[src/rtl/div_seq_unit.sv]
// Iterative restoring divider for DIV/DIVU/REM/REMU.
// Handshake: a request is taken when start=1, op!=0 and flush=0 in IDLE; busy covers CALC and DONE; valid_out pulses once in DONE.
module div_seq_unit #(
    parameter int XLEN  = 32,
    parameter int CNT_W = 6
) (
    input  logic            clk,
    input  logic            rst,
    input  logic            start,
    input  logic [3:0]      op,
    input  logic [XLEN-1:0] rs1_val,
    input  logic [XLEN-1:0] rs2_val,
    input  logic [4:0]      rd_in,
    input  logic            flush,
    output logic            busy,
    output logic            valid_out,
    output logic [XLEN-1:0] result,
    output logic [4:0]      rd_out
);

    typedef enum logic [1:0] {
        IDLE = 2'd0,
        CALC = 2'd1,
        DONE = 2'd2
    } state_t;

    localparam logic [XLEN-1:0] MIN_NEG = {1'b1, {(XLEN-1){1'b0}}};

    state_t state_q, state_d;

    logic [CNT_W-1:0] cnt_q;
    logic [XLEN-1:0]  rem_q, quo_q, dvs_q, result_q;
    logic [4:0]       rd_q, rd_out_q;
    logic             is_rem_q, neg_a_q, neg_b_q;

    function automatic logic [XLEN-1:0] neg(input logic [XLEN-1:0] v);
        return ~v + XLEN'(1);
    endfunction

    // Request decode; lower op bits take priority when several are set.
    logic            in_signed, in_rem, sign_a, sign_b;
    logic            div_zero, ovf, special, accept, last;
    logic [XLEN-1:0] abs_a, abs_b, spec_result;

    assign in_signed   = op[0] | (~op[1] & op[2]);
    assign in_rem      = ~op[0] & ~op[1];
    assign sign_a      = in_signed & rs1_val[XLEN-1];
    assign sign_b      = in_signed & rs2_val[XLEN-1];
    assign abs_a       = sign_a ? neg(rs1_val) : rs1_val;
    assign abs_b       = sign_b ? neg(rs2_val) : rs2_val;
    assign div_zero    = (rs2_val == '0);
    assign ovf         = in_signed && (rs1_val == MIN_NEG) && (rs2_val == '1);
    assign special     = div_zero | ovf;
    assign spec_result = div_zero ? (in_rem ? rs1_val : '1) : (in_rem ? '0 : MIN_NEG);
    assign accept      = (state_q == IDLE) && start && (op != 4'd0) && !flush;
    assign last        = (state_q == CALC) && (cnt_q == CNT_W'(XLEN-1));

    // One restoring step; sub[XLEN] is the borrow of the XLEN+1 bit trial subtract.
    logic [XLEN:0]   rem_sh, sub;
    logic            borrow;
    logic [XLEN-1:0] rem_nx, quo_nx, q_fix, r_fix, fin;

    assign rem_sh = {rem_q, quo_q[XLEN-1]};
    assign sub    = rem_sh - {1'b0, dvs_q};
    assign borrow = sub[XLEN];
    assign rem_nx = borrow ? rem_sh[XLEN-1:0] : sub[XLEN-1:0];
    assign quo_nx = {quo_q[XLEN-2:0], ~borrow};
    assign q_fix  = (neg_a_q ^ neg_b_q) ? neg(quo_nx) : quo_nx;
    assign r_fix  = neg_a_q ? neg(rem_nx) : rem_nx;
    assign fin    = is_rem_q ? r_fix : q_fix;

    always_ff @(posedge clk or posedge rst) begin
        if (rst) state_q <= IDLE;
        else     state_q <= state_d;
    end

    always_comb begin
        state_d = state_q;
        case (state_q)
            IDLE: if (accept) state_d = special ? DONE : CALC;
            CALC: begin
                if (flush)     state_d = IDLE;
                else if (last) state_d = DONE;
            end
            DONE:    state_d = IDLE;
            default: state_d = IDLE;
        endcase
    end

    always_comb begin
        busy      = (state_q != IDLE);
        valid_out = (state_q == DONE) && !flush;
    end

    // Result and rd_out are written on entry to DONE and then held.
    always_ff @(posedge clk or posedge rst) begin
        if (rst) begin
            cnt_q    <= '0;
            rem_q    <= '0;
            quo_q    <= '0;
            dvs_q    <= '0;
            result_q <= '0;
            rd_q     <= '0;
            rd_out_q <= '0;
            is_rem_q <= 1'b0;
            neg_a_q  <= 1'b0;
            neg_b_q  <= 1'b0;
        end else if (accept) begin
            cnt_q    <= '0;
            rem_q    <= '0;
            quo_q    <= abs_a;
            dvs_q    <= abs_b;
            rd_q     <= rd_in;
            is_rem_q <= in_rem;
            neg_a_q  <= sign_a;
            neg_b_q  <= sign_b;
            if (special) begin
                result_q <= spec_result;
                rd_out_q <= rd_in;
            end
        end else if (state_q == CALC && !flush) begin
            rem_q <= rem_nx;
            quo_q <= quo_nx;
            cnt_q <= cnt_q + CNT_W'(1);
            if (last) begin
                result_q <= fin;
                rd_out_q <= rd_q;
            end
        end
    end

    assign result = result_q;
    assign rd_out = rd_out_q;

endmodule

[config.mk]
export PLATFORM = ihp-sg13g2
export DESIGN_NAME = div_seq_unit
export DESIGN_NICKNAME = d
export VERILOG_FILES = /design/src/rtl/div_seq_unit.sv
export SDC_FILE = /design/constraint.sdc
export NUM_CORES = 1
export LEC_CHECK = 0
export BUFFER_PORTS_ARGS = -buffer_cell sg13g2_buf_2
export CAP_MARGIN = 25
export CORE_MARGIN = 20
export CORE_UTILIZATION = 40
export DETAILED_ROUTE_END_ITERATION = 7
export GPL_ROUTABILITY_DRIVEN = 0
export PLACE_DENSITY = 0.56
export REMOVE_ABC_BUFFERS = 1
export SLEW_MARGIN = 10
export SYNTH_ARGS = -nofsm -noshare
export SYNTH_HDL_FRONTEND = slang
export SYNTH_SLANG_ARGS = --single-unit
[constraint.sdc]
create_clock -name clk -period 4.2 [get_ports clk]
set_input_delay 1.05 -clock clk [delete_from_list [all_inputs] [get_ports clk]]
set_output_delay 1.05 -clock clk [all_outputs]
set_load 0.005 [all_outputs]
[ihp-sg13g2_excerpts/config.mk]
# Excerpt of ihp-sg13g2/config.mk
# A value set with ?= is a default, which the design's own settings replace.
export DONT_USE_CELLS += \
sg13g2_lgcp_1 \
sg13g2_sighold \
sg13g2_slgcp_1 \
sg13g2_dfrbp_2
export MIN_ROUTING_LAYER    ?= Metal2
export MAX_ROUTING_LAYER    ?= Metal5
[ihp-sg13g2_excerpts/tech.lef]
# Excerpt of ihp-sg13g2/lef/sg13g2_tech.lef
LAYER Metal2
  TYPE ROUTING ;
  DIRECTION VERTICAL ;
  PITCH 0.48 ;
  WIDTH 0.20 ;
END Metal2
LAYER Metal3
  TYPE ROUTING ;
  DIRECTION HORIZONTAL ;
  PITCH 0.42 ;
  WIDTH 0.20 ;
END Metal3
LAYER Metal4
  TYPE ROUTING ;
  DIRECTION VERTICAL ;
  PITCH 0.48 ;
  WIDTH 0.20 ;
END Metal4
LAYER Metal5
  TYPE ROUTING ;
  DIRECTION HORIZONTAL ;
  PITCH 0.42 ;
  WIDTH 0.20 ;
END Metal5
# Excerpt of ihp-sg13g2/lef/sg13g2_stdcell.lef
SITE CoreSite
  CLASS CORE ;
  SIZE 0.48 BY 3.78 ;
END CoreSite
[ihp-sg13g2_excerpts/setRC.tcl]
# Excerpt of ihp-sg13g2/setRC.tcl
# kohm/um and pF/um, for estimates until the routed wires are extracted.
set_layer_rc -layer Metal2 -resistance 2.53519E-03 -capacitance 1.69121E-04
set_layer_rc -layer Metal3 -resistance 1.54329E-03 -capacitance 1.82832E-04
set_layer_rc -layer Metal4 -resistance 6.31424E-04 -capacitance 1.66454E-04
set_layer_rc -layer Metal5 -resistance 6.84051E-04 -capacitance 8.57431E-05
set_wire_rc -signal -resistance 2.07259E-03 -capacitance 1.73072E-04
set_wire_rc -clock -resistance 2.48603E-03 -capacitance 1.44812E-04
[ihp-sg13g2_excerpts/cells.lib]
/* An excerpt, not the whole library; the values are those that the flow read. Cells: for some kinds
   of gate, the type with the most instances after synthesis. It also covers part of the worst setup
   path after synthesis. Delay tables are given for some arcs of that path. Other cells, attributes
   and tables are omitted. */
/* ihp-sg13g2/lib/sg13g2_stdcell_typ_1p20V_25C.lib */
library (sg13g2_stdcell_typ_1p20V_25C) {
  delay_model : table_lookup;
  capacitive_load_unit (1,pf);
  leakage_power_unit : "1pW";
  time_unit : "1ns";
  voltage_unit : "1V";
  nom_temperature : 25;
  nom_voltage : 1.2;
  operating_conditions (sg13g2_stdcell_typ_1p20V_25C) {
    process : 1;
    temperature : 25;
    voltage : 1.2;
  }
  lu_table_template (TIMING_DELAY_7x7ds1) {
    variable_1 : input_net_transition;
    variable_2 : total_output_net_capacitance;
  }
  cell (sg13g2_buf_1) {
    area : 7.2576;
    cell_leakage_power : 110.317;
    pin (X) {
      direction : "output";
      function : "A";
      max_capacitance : 0.3;
      timing () {
        related_pin : "A";
        timing_sense : positive_unate;
        timing_type : combinational;
        cell_fall (TIMING_DELAY_7x7ds1) {
          index_1 ("0.0186, 0.0966, 0.174, 0.3294, 0.6408, 1.263, 2.5074");
          index_2 ("0.001, 0.0234, 0.039, 0.0648, 0.108, 0.18, 0.3");
          values ( \
            "0.0526983, 0.107891, 0.142774, 0.200168, 0.296146, 0.455843, 0.722237", \
            "0.0854813, 0.142136, 0.177085, 0.234525, 0.330515, 0.491617, 0.756459", \
            "0.105421, 0.163464, 0.198522, 0.256115, 0.352066, 0.511884, 0.778005", \
            "0.132725, 0.194589, 0.229552, 0.287209, 0.383192, 0.54323, 0.809102", \
            "0.16867, 0.237272, 0.27227, 0.32979, 0.425438, 0.585066, 0.851331", \
            "0.212305, 0.292907, 0.329177, 0.387075, 0.482603, 0.641712, 0.908017", \
            "0.262584, 0.362418, 0.402889, 0.463657, 0.559591, 0.719389, 0.985341" \
          );
        }
      }
    }
    pin (A) {
      direction : "input";
      capacitance : 0.00226339;
    }
  }
  cell (sg13g2_dfrbpq_1) {
    area : 48.9888;
    cell_leakage_power : 510.516;
    pin (Q) {
      direction : "output";
      function : "IQ";
      max_capacitance : 0.3;
    }
    pin (CLK) {
      direction : "input";
      capacitance : 0.00276968;
    }
    pin (D) {
      direction : "input";
      capacitance : 0.00141962;
    }
    pin (RESET_B) {
      direction : "input";
      capacitance : 0.00508666;
    }
    ff (IQ,IQN) {
      clear : "RESET_B'";
      clocked_on : "CLK";
      next_state : "D";
    }
  }
  cell (sg13g2_nand2_1) {
    area : 7.2576;
    cell_leakage_power : 81.2456;
    pin (Y) {
      direction : "output";
      function : "!(A*B)";
      max_capacitance : 0.3;
    }
    pin (A) {
      direction : "input";
      capacitance : 0.00288593;
    }
    pin (B) {
      direction : "input";
      capacitance : 0.00297812;
    }
  }
  cell (sg13g2_nor2_1) {
    area : 7.2576;
    cell_leakage_power : 82.9235;
    pin (Y) {
      direction : "output";
      function : "!(A+B)";
      max_capacitance : 0.3;
    }
    pin (A) {
      direction : "input";
      capacitance : 0.00304068;
    }
    pin (B) {
      direction : "input";
      capacitance : 0.00291906;
    }
  }
  cell (sg13g2_nor3_1) {
    area : 9.072;
    pin (Y) {
      direction : "output";
      function : "!(A+B+C)";
      max_capacitance : 0.3;
      timing () {
        related_pin : "C";
        timing_sense : negative_unate;
        timing_type : combinational;
        cell_rise (TIMING_DELAY_7x7ds1) {
          index_1 ("0.0186, 0.0966, 0.174, 0.3294, 0.6408, 1.263, 2.5074");
          index_2 ("0.001, 0.0234, 0.039, 0.0648, 0.108, 0.18, 0.3");
          values ( \
            "0.05497, 0.255903, 0.392517, 0.618077, 0.995398, 1.62475, 2.67217", \
            "0.079928, 0.28532, 0.42247, 0.648649, 1.02742, 1.6559, 2.70405", \
            "0.0963977, 0.315647, 0.452484, 0.678887, 1.0568, 1.68655, 2.73439", \
            "0.11943, 0.375461, 0.516709, 0.74326, 1.12112, 1.75048, 2.79877", \
            "0.152682, 0.473243, 0.633798, 0.873176, 1.25466, 1.88333, 2.93113", \
            "0.200094, 0.611651, 0.809913, 1.09075, 1.50509, 2.14683, 3.19143", \
            "0.268871, 0.802406, 1.05985, 1.41127, 1.91209, 2.6306, 3.7215" \
          );
        }
      }
    }
    pin (A) {
      direction : "input";
      capacitance : 0.00301098;
    }
    pin (B) {
      direction : "input";
      capacitance : 0.00302226;
    }
    pin (C) {
      direction : "input";
      capacitance : 0.00289876;
    }
  }
  cell (sg13g2_o21ai_1) {
    area : 9.072;
    cell_leakage_power : 126.64;
    pin (Y) {
      direction : "output";
      function : "!((A1+A2)*B1)";
      max_capacitance : 0.3;
    }
    pin (A1) {
      direction : "input";
      capacitance : 0.00337155;
    }
    pin (A2) {
      direction : "input";
      capacitance : 0.0033406;
    }
    pin (B1) {
      direction : "input";
      capacitance : 0.00320963;
    }
  }
}
Word level (Yosys, flattened, before mapping)

Cells that the tools add are included.
W data, S select, Z words.

Bits in registers: 149
Bits of input ports: 77
Output and inout bits: 39
Logic and storage cells: 84

Add/sub/neg operators: 6
Equal/unequal tests: 8
Multiplexer cells: 28
Bitwise logic cells: 14
Reductions and logical operators: 17

Operators with widths:

| kind                    | number |
|---|---|
| $mux W32                | 17 |
| $add A32 B1 Y32 const B | 4 |
| $not A32 Y32            | 4 |
| $eq A32 B32 Y1 const B  | 2 |
| $sub A33 B32 Y33        | 1 |
| $logic_not A32 Y1       | 1 |
| $mux W5                 | 4 |
| $mux W6                 | 2 |
| $logic_and A1 B1 Y1     | 8 |
| $mux W2                 | 4 |
| $add A6 B1 Y6 const B   | 1 |
| $eq A6 B5 Y1 const B    | 1 |
| $reduce_bool A2 Y1      | 3 |
| $and A1 B1 Y1           | 4 |
| $ne A2 B2 Y1 const B    | 2 |
| $pmux W2 S2             | 1 |
| $reduce_bool A4 Y1      | 1 |
| $ne A3 B3 Y1 const B    | 1 |
| $not A1 Y1              | 3 |
| $reduce_and A3 Y1       | 1 |
| $eq A2 B1 Y1 const B    | 1 |
| $eq A2 B2 Y1 const B    | 1 |
| $logic_not A2 Y1        | 1 |
| $or A1 B1 Y1            | 2 |
| 3 further kinds         | 3 |

Depth between registers and ports, before layout

Depth in word-level cells: 9
Depth in mapped cells: 26

Least setup slack after synthesis

No wires, ideal clock.

Path kind: input -> register
Start point: input rs1_val[1]
End point: register result_q[29] (netlist: result[29])
Library setup time: 0.122 ns
Arrival time: 3.687 ns
Slack: 0.391 ns
Cell stages on the path: 22
Cells stage by stage: buf_2 -> nor4_1 -> nand4_1 -> nor4_2 -> nand3b_1 -> buf_2 -> or4_1 -> buf_1 -> or4_1 -> buf_1 -> or3_1 -> buf_2 -> or3_1 -> buf_1 -> nor3_1 -> nor2b_1 -> nor2b_1 -> nand2_1 -> nand3_1 -> buf_4 -> buf_2 -> mux2_1

Longest elaborated chain between the ends: 6

RTL lines:

| item                              | RTL line | source |
|---|---|---|
| from (decl)                       | 11       | `input logic [XLEN-1:0] rs1_val,` |
| $eq A32 B32 Y1                    | 52       | `assign ovf = in_signed && (rs1_val == MIN_NEG) && (rs2_val == '1);` |
| $logic_and A1 B1 Y1 (2 in series) | 52       |  |
| $or A1 B1 Y1                      | 53       | `assign special = div_zero \| ovf;` |
| $ne A2 B2 Y1 (no line)            | -        |  |
| $reduce_and A3 Y1 (no line)       | -        |  |
| to (signal assigned)              | 118      | `result_q <= spec_result;` |
| to (signal assigned)              | 126      | `result_q <= fin;` |
| to (decl)                         | 32       | `logic [XLEN-1:0] rem_q, quo_q, dvs_q, result_q;` |

No other way between the ends.
A chain may end at the register's enable or synchronous reset.

Worst setup path in the final report

Start point: register dvs_q[1]
End point: register result_q[29] (netlist: result[29])

Longest elaborated chain between the ends: 9
Elaborated cells between the ends (all ways): 13

RTL lines:

| item                                          | RTL line | source |
|---|---|---|
| from (decl)                                   | 32       |  |
| from (signal assigned)                        | 112      | `dvs_q <= abs_b;` |
| $sub A33 B32 Y33 *                            | 64       | `assign sub = rem_sh - {1'b0, dvs_q};` |
| $mux W32 / $not A1 Y1 (equally long branches) | 66, 67   |  |
| $not A32 Y32                                  | 37       | `return ~v + XLEN'(1);` |
| $add A32 B1 Y32                               | 37       |  |
| $mux W32, on equally long branches            | 69, 68   |  |
| $mux W32 *                                    | 70       | `assign fin = is_rem_q ? r_fix : q_fix;` |
| $mux W32 *                                    | 125      | `if (last) begin` |
| $mux W32 *                                    | 121      | `end else if (state_q == CALC && !flush) begin` |
| $mux W32 *                                    | 108      | `end else if (accept) begin` |

Mark *: on every way between the ends. The rest lies on a longest branch, timed or not. The select of a mux whose other input is x is not followed.

Cells and area after synthesis, for the excerpt's cell types

Cells by type:

| library cell                  | number | area (sq um) |
|---|---|---|
| o21ai_1                       | 208    | 1,887.0 |
| buf_1                         | 185    | 1,342.7 |
| nand2_1                       | 158    | 1,146.7 |
| dfrbpq_1                      | 149    | 7,299.3 |
| nor2_1                        | 148    | 1,074.1 |
| nor3_1                        | 33     | 299.4 |
| types not in the excerpt (30) | 880    | 10,033.8 |
| all cells                     | 1,761  | 23,082.9 |

Worst setup path after synthesis, arc by arc

No wires, ideal clock.

Path kind: input -> register
Arrival at the input port: 1.0500 ns

Arcs:

| library cell | pins     | edge in and out | input transition (ns) | fanout | load (pF) | cell delay (ns) |
|---|---|---|---|---|---|---|
| buf_2        | A to X   | fall to fall    | 0.0000                | 5      | 0.0174    | 0.0742 |
| nor4_1       | B to Y   | fall to rise    | 0.0389                | 3      | 0.0087    | 0.2096 |
| nand4_1      | C to Y   | rise to fall    | 0.2060                | 3      | 0.0101    | 0.2071 |
| nor4_2       | D to Y   | fall to rise    | 0.1583                | 4      | 0.0122    | 0.1706 |
| nand3b_1     | B to Y   | rise to fall    | 0.1761                | 1      | 0.0026    | 0.1095 |
| buf_2        | A to X   | fall to fall    | 0.0676                | 4      | 0.0115    | 0.0981 |
| or4_1        | C to X   | fall to fall    | 0.0324                | 1      | 0.0022    | 0.1756 |
| buf_1        | A to X   | fall to fall    | 0.0396                | 4      | 0.0111    | 0.0866 |
| or4_1        | D to X   | fall to fall    | 0.0444                | 1      | 0.0022    | 0.1540 |
| buf_1        | A to X   | fall to fall    | 0.0397                | 3      | 0.0083    | 0.0797 |
| or3_1        | C to X   | fall to fall    | 0.0362                | 1      | 0.0026    | 0.1244 |
| buf_2        | A to X   | fall to fall    | 0.0331                | 4      | 0.0113    | 0.0817 |
| or3_1        | B to X   | fall to fall    | 0.0311                | 1      | 0.0022    | 0.1368 |
| buf_1        | A to X   | fall to fall    | 0.0321                | 4      | 0.0117    | 0.0848 |
| nor3_1       | C to Y   | fall to rise    | 0.0458                | 2      | 0.0053    | 0.1025 |
| nor2b_1      | B_N to Y | rise to rise    | 0.1086                | 2      | 0.0058    | 0.1371 |
| nor2b_1      | B_N to Y | rise to rise    | 0.0725                | 2      | 0.0058    | 0.1232 |
| nand2_1      | B to Y   | rise to fall    | 0.0771                | 1      | 0.0028    | 0.0620 |
| nand3_1      | A to Y   | fall to rise    | 0.0499                | 1      | 0.0039    | 0.0442 |
| buf_4        | A to X   | rise to rise    | 0.0443                | 6      | 0.0183    | 0.0988 |
| buf_2        | A to X   | rise to rise    | 0.0365                | 10     | 0.0320    | 0.1124 |
| mux2_1       | S to X   | rise to fall    | 0.0757                | 1      | 0.0014    | 0.1643 |

Arrival time: 3.6872 ns
Required time: 4.0781 ns
Slack: 0.3909 ns

==> flow_metrics.env <==
export IMPL_ff2ff_path_depth=19
export IMPL_p_leak_nw=2060
export IMPL_end_kind="register"
export IMPL_hold_buffers=0
export IMPL_dieArea_um2=78500
export IMPL_ir_drop_uv=2740
export IMPL_synth_seq_cells=149
export IMPL_fin_tns_setup_ps=0
export IMPL_status="finished, violations left"
export IMPL_final_cell_area_um2=25000
export IMPL_num_io_pins=116
export IMPL_fin_ws_ps=500
export IMPL_drive_gt1_frac=0.100
export IMPL_post_synth_num_cell_types=36
export IMPL_via_count=12241
export IMPL_nets=1952
export IMPL_grt_max_degree=17
export IMPL_drc=0
export IMPL_antenna_found_initial=0
export IMPL_ant_nets=0
export IMPL_fin_crit_ps=3700
export IMPL_sequentialPowerShare=0.446
export IMPL_die_x_um=280
export IMPL_die_h_um=280
export IMPL_cts_sinks=149
export IMPL_first_pass_iters=5
export IMPL_post_cts_resized=0
export IMPL_clockRootBuffer="buf_8"
export IMPL_yosys_area_top_type="dfrbpq_1"
export IMPL_yosysWarnings=1
export IMPL_fp_row_count=62
export IMPL_cts_buffers=49
export IMPL_core_um2=56200
export IMPL_ctsHtreeMaxLevel=5
export IMPL_finalCritPeriodShare=0.881
export IMPL_cp_start_kind="register"
export IMPL_clk_latency_ps=380
export IMPL_rr_endpoint="result[29]"
export IMPL_drt_wirelength_per_cell_um=29.1
export IMPL_post_cts_setup_buffer_count=0
export IMPL_taps=0
export IMPL_rsz0062_at_grt="false"
export IMPL_netlist_top_cells_area="dfrbpq_1 (32%), o21ai_1 (8.2%), xnor2_1 (7.4%)"
export IMPL_port_buffer_count=115
export IMPL_cts_tree="built"
export IMPL_setup_worst_path_class="reg2reg"
export IMPL_synth_top_cells_by_count="o21ai_1 (208), buf_1 (185), nand2_1 (158)"
export IMPL_worstPathRequired_ps=4460
export IMPL_yosysMostFrequentCell="o21ai_1"
export IMPL_setup_violations=0
export IMPL_ys_flop_type="dfrbpq_1"
export IMPL_seq_area_frac_synth=0.316
export IMPL_maxSlewViolCount=0
export IMPL_drtIter0Drc=680
export IMPL_grt_overflow=0
export IMPL_post_synth_cell_area_avg_um2=13.1
export IMPL_fanout_violations=1
export IMPL_reg2reg_from="dvs_q[1]"
export IMPL_tightest_slew_ps=580
export IMPL_fmax_mhz=270
export IMPL_grt_pass1_vias=12387
export IMPL_hpwl_mm=44.5
export IMPL_wl_mm=54.9
export IMPL_grt_pass1_wl_mm=83.9
export IMPL_p_int_w=0.00383
export IMPL_grt_usage=0.0914
export IMPL_crit_arrival_ps=3960
export IMPL_crit_end="result[29]"
export IMPL_relSlewSlack=0.769
export IMPL_p_per_area_nw_per_um2=210
export IMPL_crit_fanout=7
export IMPL_start_util=0.410
export IMPL_cts_clk_slew_worst_paths_ps=30
export IMPL_crit_path_start="dvs_q[1]"
export IMPL_hold_viol=0
export IMPL_clockBufferDepth=3
export IMPL_area_growth_pct=8.36
export IMPL_r2r_slack_ps=500
export IMPL_maxCapViolations=0
export IMPL_power_frac_clock=0.324
export IMPL_worstHoldPathType="reg2reg"
export IMPL_violations="fanout limit"
export IMPL_placed_area_um2=23500
export IMPL_fin_cells=1884
export IMPL_p_sw_w=0.00143
export IMPL_syn_cell_area_um2=23100
export IMPL_p_sw_frac=0.271
export IMPL_place_inst=1824
export IMPL_synth_top_area_frac=0.316
export IMPL_post_place_ws_ps=150
export IMPL_skew_ps=10.1
export IMPL_detail_route_vias_per_cell=6.50
export IMPL_diodes=0
export IMPL_syn_inst=1761
export IMPL_comb_power_share=0.230
## kinds of logic (layout without fill, tap and decap cells)
logic type	count (synthesis)	in the layout	share of synthesized area
simple gates	669	669	0.259
xor+xnor	182	182	0.114
buf+inv	322	445	0.111
flops	149	149	0.316
mux	39	39	0.0307
compound gates	400	400	0.169
## through the flow
stage,total power (W),util,hold slack [ps]
floorplan,0.00317,-,270
global placement,0.00355,0.417,298
detailed placement,0.00356,0.417,298
CTS,0.00526,0.445,305
global route,0.00549,0.445,324
finish,0.00526,0.445,306
## cells in the final DEF (no fill, tap or decap), drive strengths merged
cell	instances
inv	95
nor3	38
nor2b	34
o21ai	208
dfrbpq	149
nand3	68
and4	8
nand2	158
a21oi	111
or3	9
xnor2	118
nor2	148
nand3b	12
or2	31
or4	18
mux2	39
and2	22
a221oi	28
xor2	64
nand4	29
nand2b	49
a21o	9
buf	350
nor4	30
a22oi	44
and3	15
## power by group through the flow
stage	registers (W)	logic, W	clock network, W
after floorplan	0.00233	0.000841	0
after global placement	0.00236	0.00119	0
final	0.00235	0.00121	0.00170
after global routing	0.00237	0.00134	0.00178
after detailed placement	0.00236	0.00120	0
after CTS	0.00235	0.00121	0.00171
## metal layers
metal | global-route usage | wire, µm | vias to the layer above
Metal1 | - | - | 6250
Metal2 | 0.216 | 27300 | 5699
Metal3 | 0.155 | 25800 | 288
Metal4 | 0 | 1740 | 4
Metal5 | 0 | 6 | -
## how the worst min path moves through the flow
| stage | start | end | slack, ps | cells after the start |
|---|---|---|---|---|
| 6_report | rem_q[22] | rem_q[22] | 310 | 2 |
| 5_1_grt | result[6] | result[6] | 320 | 2 |
| 4_1_cts | result[7] | result[7] | 310 | 2 |
| 3_5_place_dp | result[7] | result[7] | 300 | 2 |
| 3_3_place_gp | result[18] | result[18] | 300 | 2 |
| 2_1_floorplan | dvs_q[29] | dvs_q[29] | 270 | 2 |
## state kept, by name (all words and copies together), names as in the netlist
name	count
rd_out	5
neg_a_q	1
is_rem_q	1
dvs_q	32
rem_q	32
quo_q	32
state_q	2
neg_b_q	1
cnt_q	6
rd_q	5
result	32
## critical path, cell delays in order (launching register included)
cell	delay, ps
dfrbpq_1	270
nor2b_1	170
o21ai_1	110
a221oi_1	230
a221oi_1	220
a221oi_1	380
a21oi_1	210
nor3_2	270
buf_2	180
and4_1	150
a221oi_1	50
nor3_2	120
buf_8	110
and4_1	160
nand4_1	140
buf_4	120
nor4_2	220
mux2_1	220
o21ai_1	130
mux2_1	120
## layout make-up
cell class,instances,area (µm²)
fill,3586,31200
multi-input combinational,1290,13200
sequential,149,7300
timing repair buffer,301,2450
clock buffer,49,1500
inverter,84,472
clock inverter,11,59.9
Power figures use the tool's default switching activity.
